[src/rtl/ips2l_pcie_dma_rx_bar_router.sv]
// Routes MWr and CplD write streams into per-BAR first-word-fall-through FIFOs.
// Optional per-BAR push counters are enabled by IPS2L_PCIE_DMA_RX_ROUTER_STAT_EN.
module ips2l_pcie_dma_rx_bar_router #(
  parameter int DATA_WIDTH = 128,
  parameter int ADDR_WIDTH = 9,
  parameter int BAR_NUM    = 3,
  parameter int FIFO_DEPTH = 4
) (
  input  logic                               clk,
  input  logic                               rst,
  input  logic                               i_mwr_wr_vld,
  output logic                               o_mwr_wr_rdy,
  input  logic [1:0]                         i_mwr_wr_bar,
  input  logic [ADDR_WIDTH-1:0]              i_mwr_wr_addr,
  input  logic [DATA_WIDTH-1:0]              i_mwr_wr_data,
  input  logic [DATA_WIDTH/8-1:0]            i_mwr_wr_be,
  input  logic                               i_cpld_wr_vld,
  output logic                               o_cpld_wr_rdy,
  input  logic [1:0]                         i_cpld_wr_bar,
  input  logic [ADDR_WIDTH-1:0]              i_cpld_wr_addr,
  input  logic [DATA_WIDTH-1:0]              i_cpld_wr_data,
  input  logic [DATA_WIDTH/8-1:0]            i_cpld_wr_be,
  output logic [BAR_NUM-1:0]                 o_bar_wr_vld,
  input  logic [BAR_NUM-1:0]                 i_bar_wr_rdy,
  output logic [BAR_NUM*ADDR_WIDTH-1:0]      o_bar_wr_addr,
  output logic [BAR_NUM*DATA_WIDTH-1:0]      o_bar_wr_data,
  output logic [BAR_NUM*(DATA_WIDTH/8)-1:0]  o_bar_wr_be,
  output logic [15:0]                        o_drop_cnt,
  output logic [BAR_NUM*32-1:0]              o_bar_wr_cnt
);

  localparam int BE_W    = DATA_WIDTH / 8;
  localparam int ENTRY_W = ADDR_WIDTH + DATA_WIDTH + BE_W;
  localparam int PTR_W   = $clog2(FIFO_DEPTH) + 1;
  localparam logic [2:0] BAR_LIM = 3'(BAR_NUM);

  // Handshake: every port transfers on vld & rdy at the rising clk edge; the
  // source rdy is the arbiter grant and may depend combinationally on its vld.

  logic               rr_ptr_q, rr_ptr_d;  // 0: MWr wins next contest, 1: CplD
  logic [BAR_NUM-1:0] fifo_full;
  logic [BAR_NUM-1:0] push;
  logic [3:0]         full_ext;
  logic               mwr_in_range, cpld_in_range;
  logic               mwr_elig, cpld_elig;
  logic               grant_mwr, grant_cpld, grant_any;
  logic [1:0]         sel_bar;
  logic               sel_in_range;
  logic [ENTRY_W-1:0] sel_entry;
  logic               drop;
  logic [15:0]        drop_q, drop_d;

  always_comb begin
    full_ext                = '0;
    full_ext[BAR_NUM-1:0]   = fifo_full;
    mwr_in_range            = {1'b0, i_mwr_wr_bar} < BAR_LIM;
    cpld_in_range           = {1'b0, i_cpld_wr_bar} < BAR_LIM;
    // Out-of-range indices take the drop path, which can never back-pressure.
    mwr_elig  = i_mwr_wr_vld  && (!mwr_in_range  || !full_ext[i_mwr_wr_bar]);
    cpld_elig = i_cpld_wr_vld && (!cpld_in_range || !full_ext[i_cpld_wr_bar]);
    grant_mwr  = mwr_elig  && (!cpld_elig || !rr_ptr_q);
    grant_cpld = cpld_elig && (!mwr_elig  ||  rr_ptr_q);
    grant_any  = grant_mwr || grant_cpld;
    rr_ptr_d   = rr_ptr_q;
    if (mwr_elig && cpld_elig) rr_ptr_d = ~rr_ptr_q;
    sel_bar      = grant_cpld ? i_cpld_wr_bar : i_mwr_wr_bar;
    sel_in_range = grant_cpld ? cpld_in_range : mwr_in_range;
    sel_entry    = grant_cpld ? {i_cpld_wr_addr, i_cpld_wr_data, i_cpld_wr_be}
                              : {i_mwr_wr_addr,  i_mwr_wr_data,  i_mwr_wr_be};
    drop   = grant_any && !sel_in_range;
    drop_d = drop_q;
    if (drop && (drop_q != 16'hFFFF)) drop_d = drop_q + 16'd1;
  end

  always_ff @(posedge clk or posedge rst) begin
    if (rst) begin
      rr_ptr_q <= 1'b0;
      drop_q   <= '0;
    end else begin
      rr_ptr_q <= rr_ptr_d;
      drop_q   <= drop_d;
    end
  end

  assign o_mwr_wr_rdy  = grant_mwr;
  assign o_cpld_wr_rdy = grant_cpld;
  assign o_drop_cnt    = drop_q;

  for (genvar k = 0; k < BAR_NUM; k++) begin : g_bar
    logic [PTR_W-1:0]   wr_q, wr_d, rd_q, rd_d, occ;
    logic [ENTRY_W-1:0] mem_q [FIFO_DEPTH];
    logic               empty, pop;

    assign push[k]      = grant_any && sel_in_range && (sel_bar == 2'(k));
    // Full/empty come from registered pointers only; a same-cycle pop never frees a slot.
    assign occ          = wr_q - rd_q;
    assign empty        = (occ == '0);
    assign fifo_full[k] = (occ == PTR_W'(FIFO_DEPTH));
    assign pop          = !empty && i_bar_wr_rdy[k];
    assign wr_d         = wr_q + PTR_W'(push[k]);
    assign rd_d         = rd_q + PTR_W'(pop);

    always_ff @(posedge clk or posedge rst) begin
      if (rst) begin
        wr_q <= '0;
        rd_q <= '0;
        for (int i = 0; i < FIFO_DEPTH; i++) mem_q[i] <= '0;
      end else begin
        wr_q <= wr_d;
        rd_q <= rd_d;
        if (push[k]) mem_q[wr_q[PTR_W-2:0]] <= sel_entry;
      end
    end

    assign o_bar_wr_vld[k] = !empty;
    assign {o_bar_wr_addr[k*ADDR_WIDTH +: ADDR_WIDTH],
            o_bar_wr_data[k*DATA_WIDTH +: DATA_WIDTH],
            o_bar_wr_be[k*BE_W +: BE_W]} = mem_q[rd_q[PTR_W-2:0]];

`ifdef IPS2L_PCIE_DMA_RX_ROUTER_STAT_EN
    logic [31:0] cnt_q, cnt_d;
    assign cnt_d = push[k] ? cnt_q + 32'd1 : cnt_q;
    always_ff @(posedge clk or posedge rst) begin
      if (rst) cnt_q <= '0;
      else     cnt_q <= cnt_d;
    end
    assign o_bar_wr_cnt[k*32 +: 32] = cnt_q;
`else
    assign o_bar_wr_cnt[k*32 +: 32] = 32'd0;
`endif
  end

endmodule

[config.mk]
export PLATFORM = asap7
export DESIGN_NAME = ips2l_pcie_dma_rx_bar_router
export DESIGN_NICKNAME = d
export VERILOG_FILES = /design/src/rtl/ips2l_pcie_dma_rx_bar_router.sv
export SDC_FILE = /design/constraint.sdc
export NUM_CORES = 2
export LEC_CHECK = 0
export ABC_AREA = 1
export BUFFER_PORTS_ARGS = -buffer_cell BUFx2_ASAP7_75t_R
export CAP_MARGIN = 20
export CORE_ASPECT_RATIO = 1.5
export CORE_MARGIN = 1
export CORE_UTILIZATION = 46
export CORNER = TC
export DETAILED_ROUTE_END_ITERATION = 8
export PLACE_DENSITY = 0.66
export SLEW_MARGIN = 20
export SYNTH_ARGS = -nofsm -noshare
export SYNTH_HDL_FRONTEND = slang
export SYNTH_SLANG_ARGS = --single-unit
[constraint.sdc]
# times in ps, capacitances in fF
create_clock -name clk -period 4880 [get_ports clk]
set_clock_uncertainty 5 [all_clocks]
set_input_delay 244 -clock clk [delete_from_list [all_inputs] [get_ports clk]]
set_output_delay 244 -clock clk [all_outputs]
set_load 5 [all_outputs]
# Word-level counts from Yosys, hierarchy flattened
# Cells that the tools add are included.
[classes]
addsub = 10
n_lt_le_gt_ge = 13
n_eq_ne = 6
muxes = 25
n_bitwise = 7
n_reduce_logical = 37
[ops]
columns = ["cell", "n"]
rows = [
  ["612-bit bitwise mux", 3],
  ["153-bit 2-to-1 mux", 10],
  ["153-bit binary-select mux with 2-bit select", 3],
  ["153-bit demux with 2-bit select", 3],
  ["3-bit by 1-bit adder with 3-bit output", 6],
  ["3-bit greater-or-equal comparator (second input constant)", 6],
  ["2-bit NOT with 3-bit output", 6],
  ["1-bit logical AND", 17],
  ["16-bit by 1-bit adder with 16-bit output (second input constant)", 1],
  ["16-bit inequality test (second input constant)", 1],
  ["1-bit zero test", 11],
  ["3-bit == test (second input constant)", 3],
  ["3-bit zero test", 3],
  ["3-bit by 1-bit < comparator with 1-bit output (second input constant)", 3],
  ["3-bit subtractor", 3],
  ["2-bit by 3-bit < comparator with 1-bit output (second input constant)", 2],
  ["1-bit logical OR", 5],
  ["1-bit binary-select mux with 2-bit select", 2],
  ["2-bit < comparator (second input constant)", 2],
  ["1-bit 2-to-1 mux", 3],
  ["2-bit by 1-bit == test with 1-bit output (second input constant)", 1],
  ["2-bit == test (second input constant)", 1],
  ["2-bit zero test", 1],
  ["2-bit 2-to-1 mux", 1],
  ["1-bit NOT", 1],
]
[totals]
ff_bits = 1871
out_inout_bits = 576
elab_cells = 118

# Longest topological paths before layout
[logic_depth]
word_depth = 14
mapped_depth = 21
depth_no_buf = 15

# Least setup slack after synthesis
# OpenSTA, ideal clock, no wires.
[synth_timing]
kind = "input to output"
from = "input port i_mwr_wr_bar[0]"
to = "output port o_mwr_wr_rdy"
arrival_ps = 398.1
path_slack_ps = 4232.9
path_stages = 8
cell_sequence = "BUFx2 NOR2x1 INVx1 OAI21x1 AOI21x1 AOI21x1 BUFx4f NOR2x1"
[synth_via]
elab_chain_cells = 6
word_cells_on_any_way = 8
cone_classes = "order compare: 1; mux: 2; reduce/logical: 5"
[synth_lines]
columns = ["item", "line", "text"]
rows = [
  ["start: declaration", "13", "input logic [1:0] i_mwr_wr_bar,"],
  ["1-bit binary-select mux with 2-bit select", "59", "mwr_elig = i_mwr_wr_vld && (!mwr_in_range || !full_ext[i_mwr_wr_bar]);"],
  ["1-bit 2-to-1 mux (not written as such)", "59", ""],
  ["1-bit zero test", "59", ""],
  ["1-bit logical OR *", "59", ""],
  ["1-bit logical AND *", "59", ""],
  ["1-bit logical AND *", "61", "grant_mwr = mwr_elig && (!cpld_elig || !rr_ptr_q);"],
  ["end: declaration", "12", "output logic o_mwr_wr_rdy,"],
]
# Every way passes the cells marked *; elsewhere a longest branch is shown, timed or not. The select of a mux whose other input is x is not followed.

# Final worst setup path
[layout_timing]
from = "register g_bar[0].rd_q[1]"
to = "register g_bar[2].mem_q[518] in the netlist's numbering"
[layout_via]
elab_chain_cells = 13
word_cells_on_any_way = 26
cone_classes = "add/sub: 1; eq/ne: 2; mux: 8; reduce/logical: 15"
[layout_lines]
columns = ["item", "line", "text"]
rows = [
  ["start: declaration", "90", "logic [PTR_W-1:0] wr_q, wr_d, rd_q, rd_d, occ;"],
  ["start signal: assignment", "110", "rd_q <= rd_d;"],
  ["3-bit subtractor *", "96", "assign occ = wr_q - rd_q;"],
  ["3-bit == test *", "98", "assign fifo_full[k] = (occ == PTR_W'(FIFO_DEPTH));"],
  ["1-bit binary-select mux with 2-bit select (on tied branches)", "59, 60", ""],
  ["1-bit 2-to-1 mux (on tied branches)", "59, 60", ""],
  ["1-bit zero test (on tied branches)", "59, 60", ""],
  ["1-bit logical OR (on tied branches)", "59, 60", ""],
  ["1-bit logical AND (on tied branches)", "59, 60", ""],
  ["1-bit zero test (on tied branches)", "62, 61", ""],
  ["1-bit logical OR (on tied branches)", "62, 61", ""],
  ["1-bit logical AND (on tied branches)", "62, 61", ""],
  ["2-bit 2-to-1 mux, or another cell as far along", "66", "sel_bar = grant_cpld ? i_cpld_wr_bar : i_mwr_wr_bar;"],
  ["2-bit == test / 1-bit logical AND (equally long branches)", "94", "assign push[k] = grant_any && sel_in_range && (sel_bar == 2'(k));"],
  ["1-bit logical AND", "94", ""],
  ["end signal: indexed assignment", "111", "if (push[k]) mem_q[wr_q[PTR_W-2:0]] <= sel_entry;"],
  ["end: declaration", "91", "logic [ENTRY_W-1:0] mem_q [FIFO_DEPTH];"],
]
# Marked as above.
# A chain may end at the register's enable or synchronous reset.

==> flow_summary.yaml <==
final_layout:
  layout.nets: 15300
  drive_above_1_share_pct: 10.0
  fin_area_um2: 1880
  area_growth_pct: 9.24
  antennaDiodeCount: 0
  fillerInstances: 19900
  layoutNonFillerInstCount: 15800
  final_core_util_pct: 50.4
route:
  first_pass_iters: 4
  m3_length_mm: 23.6
  vias: 121000
  drt-total-wl_mm: 44.5
  drt_iter0_markers: 2349
  postRouteAntennaNets: 0
  wl_m4_mm: 4.74
  wl_per_cell_um: 2.82
  drt-m2-wl_mm: 15.4
  drcViolationCount: 0
  drt-vias-per-instance: 7.67
clock_network:
  clock-root-buffer: "BUFx16f"
  clock_latency_ps: 125
  clkTransAtPathRegs_ps: 22
  holdBufCountCts: 0
  cts_setup_buffers: 0
  cts_max_path_buffers: 3
  cts_made_buffers: 101
  clock-sinks: 1871
  htreeDepth: 3
  cts_tree: "done"
  cts-resized-gates: 0
sta:
  worst_slack_ps: 3774
  worst-slew-pin-transition_ps: 327
  fin_hold_ws_ps: 51.5
  tns_ps: 0
  setup_viol: 0
  maxSlewHeadroom_pct: -2.10
  period_needed_ps: 1106
  drv_slew: 16
  max_freq_ghz: 0.904
  rsz0062_at_grt: "false"
  period_share_pct: 22.7
  hold_violations: 0
outcome:
  outcome: "finished with violations"
  violations: "slew limit"
power_and_ir_drop:
  ir_worst_vdd_v: 0.000696
  leakage_nw: 1160
  p_clk_share_pct: 13.4
  p_switching_mw: 1.53
  p_seq_share_pct: 27.3
  switching_share_pct: 49.0
  p_int_mw: 1.59
  cellPowerDensity_nw_per_um2: 1650
  share_comb_of_total_power_pct: 59.3
  power_mw: 3.11
global_route:
  grt_max_degree: 111
  grt_pass1_wl_mm: 65.5
  grt_usage_pct: 12.9
  grt_overflow: 0
  grt_pass1_vias: 108000
synthesis:
  yosys_warnings: 1
  synth-seq-cells: 1871
  synth_area_um2: 1720
  synth.avg_cell_area_um2: 0.130
  synth_top_area_share_pct: 41.1
  yosysUniqueCellTypes: 32
  synth_area_leaders: "DFFASRHQNx1, AO21x1, NAND2x1"
  synth_area_leader_cell: "DFFASRHQNx1"
  ys.flop_type: "DFFASRHQNx1"
  async_flop_share_pct: 100
  syn_inst: 13200
  yosysSeqAreaShare_pct: 41.1
setup_path:
  crit_fanout: 64
  critPathCaptureType: "flip-flop"
  crit_arrival_ps: 1204
  startpoint_type: "flip-flop"
  worstPathRequired_ps: 4978
  criticalPathCategory: "reg -> reg"
floorplanning:
  ios: 893
  design.core.area_um2: 3740
  core.rowCount: 277
  die_h_um: 77.0
  die_x_um: 52.0
  dieArea_um2: 4000
  start_util_pct: 46.1
run:
  maxCapViolCount: 0
placed_design:
  place_ws_ps: 3755
  io_buffers: 796
  hpwl_mm: 28.9
  gp_congestion: 0.574
  dpl.cell_count: 15600
  place_area_um2: 1810
hold_path:
  hp-class: "reg -> reg"
==> cell type report <==
class / count / area [µm²] / area share [%]
Multi-Input combinational cell: 7825 / 815 / 43.3
Clock buffer: 150 / 52.1 / 2.76
Timing Repair Buffer: 1060 / 98.3 / 5.22
Inverter: 2188 / 97.2 / 5.16
Sequential cell: 1871 / 709 / 37.7
Clock inverter: 37 / 5.50 / 0.292
Tap cell: 693 / 20.2 / 1.07
Tie cell: 1967 / 86.0 / 4.57
==> kinds of logic (layout without fill, tap and decap cells) <==
group	after synthesis	in the layout	share of synthesized area [%]
and+or+nand+nor	3933	3933	24.4
DFF	1871	1871	41.1
other	2	1967	0.00507
xor gates and xnor gates	30	30	0.279
AOI/OAI and AO/OA	3862	3862	22.6
buffers and inverters	3538	3435	11.6
==> synthesized netlist by cell type (49+ instances only) <==
master          n
OAI21x1      1237
INVx1        2137
NAND3x1       918
BUFx3         273
NOR2x1        644
INVx2          49
AO21x1       1992
DFFASRHQNx1  1871
AOI21x1       479
BUFx2        1057
AND4x1        462
NAND2x1      1871
OA21x2        154
==> power groups by stage <==
stage	clock (mW)	combinational, mW	sequential, mW
after detailed placement	0	1.83	0.860
after global placement	0	1.82	0.857
after CTS	0.418	1.83	0.850
after global routing	0.431	1.93	0.862
final	0.416	1.85	0.849
after floorplan	0	1.53	0.861
==> worst paths after layout <==
kind                                                  from                              end  slack [ps]  cells past startpoint
max in group asynchronous                              rst  g_bar[0].mem_q[576]$_DFFE_PP0P_        4214                      8
worst max-delay path            g_bar[0].rd_q[1]$_DFF_PP0_  g_bar[2].mem_q[518]$_DFFE_PP0P_        3774                     16
worst min-delay path            o_drop_cnt[15]$_DFFE_PP0P_       o_drop_cnt[15]$_DFFE_PP0P_          51                      1
worst max register to register  g_bar[0].rd_q[1]$_DFF_PP0_  g_bar[2].mem_q[518]$_DFFE_PP0P_        3774                     16
min in group asynchronous                              rst   g_bar[2].mem_q[51]$_DFFE_PP0P_         130                      2
worst min register to register  o_drop_cnt[15]$_DFFE_PP0P_       o_drop_cnt[15]$_DFFE_PP0P_          51                      1
==> placed cells by master (no fill, tap or decap), types with 46 or more instances in the layout <==
master,count
AND4x1,462
NAND2x1,1871
NOR2x1,644
TIELOx1,96
TIEHIx1,1871
BUFx24,132
OA21x2,154
AO21x1,1992
BUFx2,810
BUFx3,155
INVx1,2130
INVx2,46
OAI21x1,1237
DFFASRHQNx1,1871
BUFx6f,59
NAND3x1,918
AOI21x1,479
==> worst max-delay path, stage by stage (launching register included) <==
cell and delay, ps:
DFFASRHQNx1 79, INVx5 58, NOR2x1 46, AOI21x1 23
XOR2x2 34, AOI21x1 18, OAI21x1 22, OAI21x1 63
NOR2x1 37, OAI21x1 84, NOR2x2 115, AND2x2 98
BUFx6f 54, BUFx3 89, BUFx3 76, AOI21x1 31
NOR2x1 17
==> flip-flops by register name, indices dropped and copies added (netlist names) <==
| name | count |
|---|---|
| g_bar.mem_q | 1836 |
| g_bar.rd_q | 9 |
| g_bar.wr_q | 9 |
| o_drop_cnt | 16 |
| rr_ptr_q | 1 |
==> metal layers <==
layer / track usage, % / vias to the layer above / part of all wire (%)
M6: 0 / 0 / 0.0067
M4: 2.47 / 619 / 11
M7: 0 / - / 0
M3: 28.7 / 7484 / 53
M2: 30.1 / 69400 / 35
M1: - / 43600 / -
M5: 1.50 / 4 / 1.7
No activity file was read; power rests on OpenSTA's default activity.
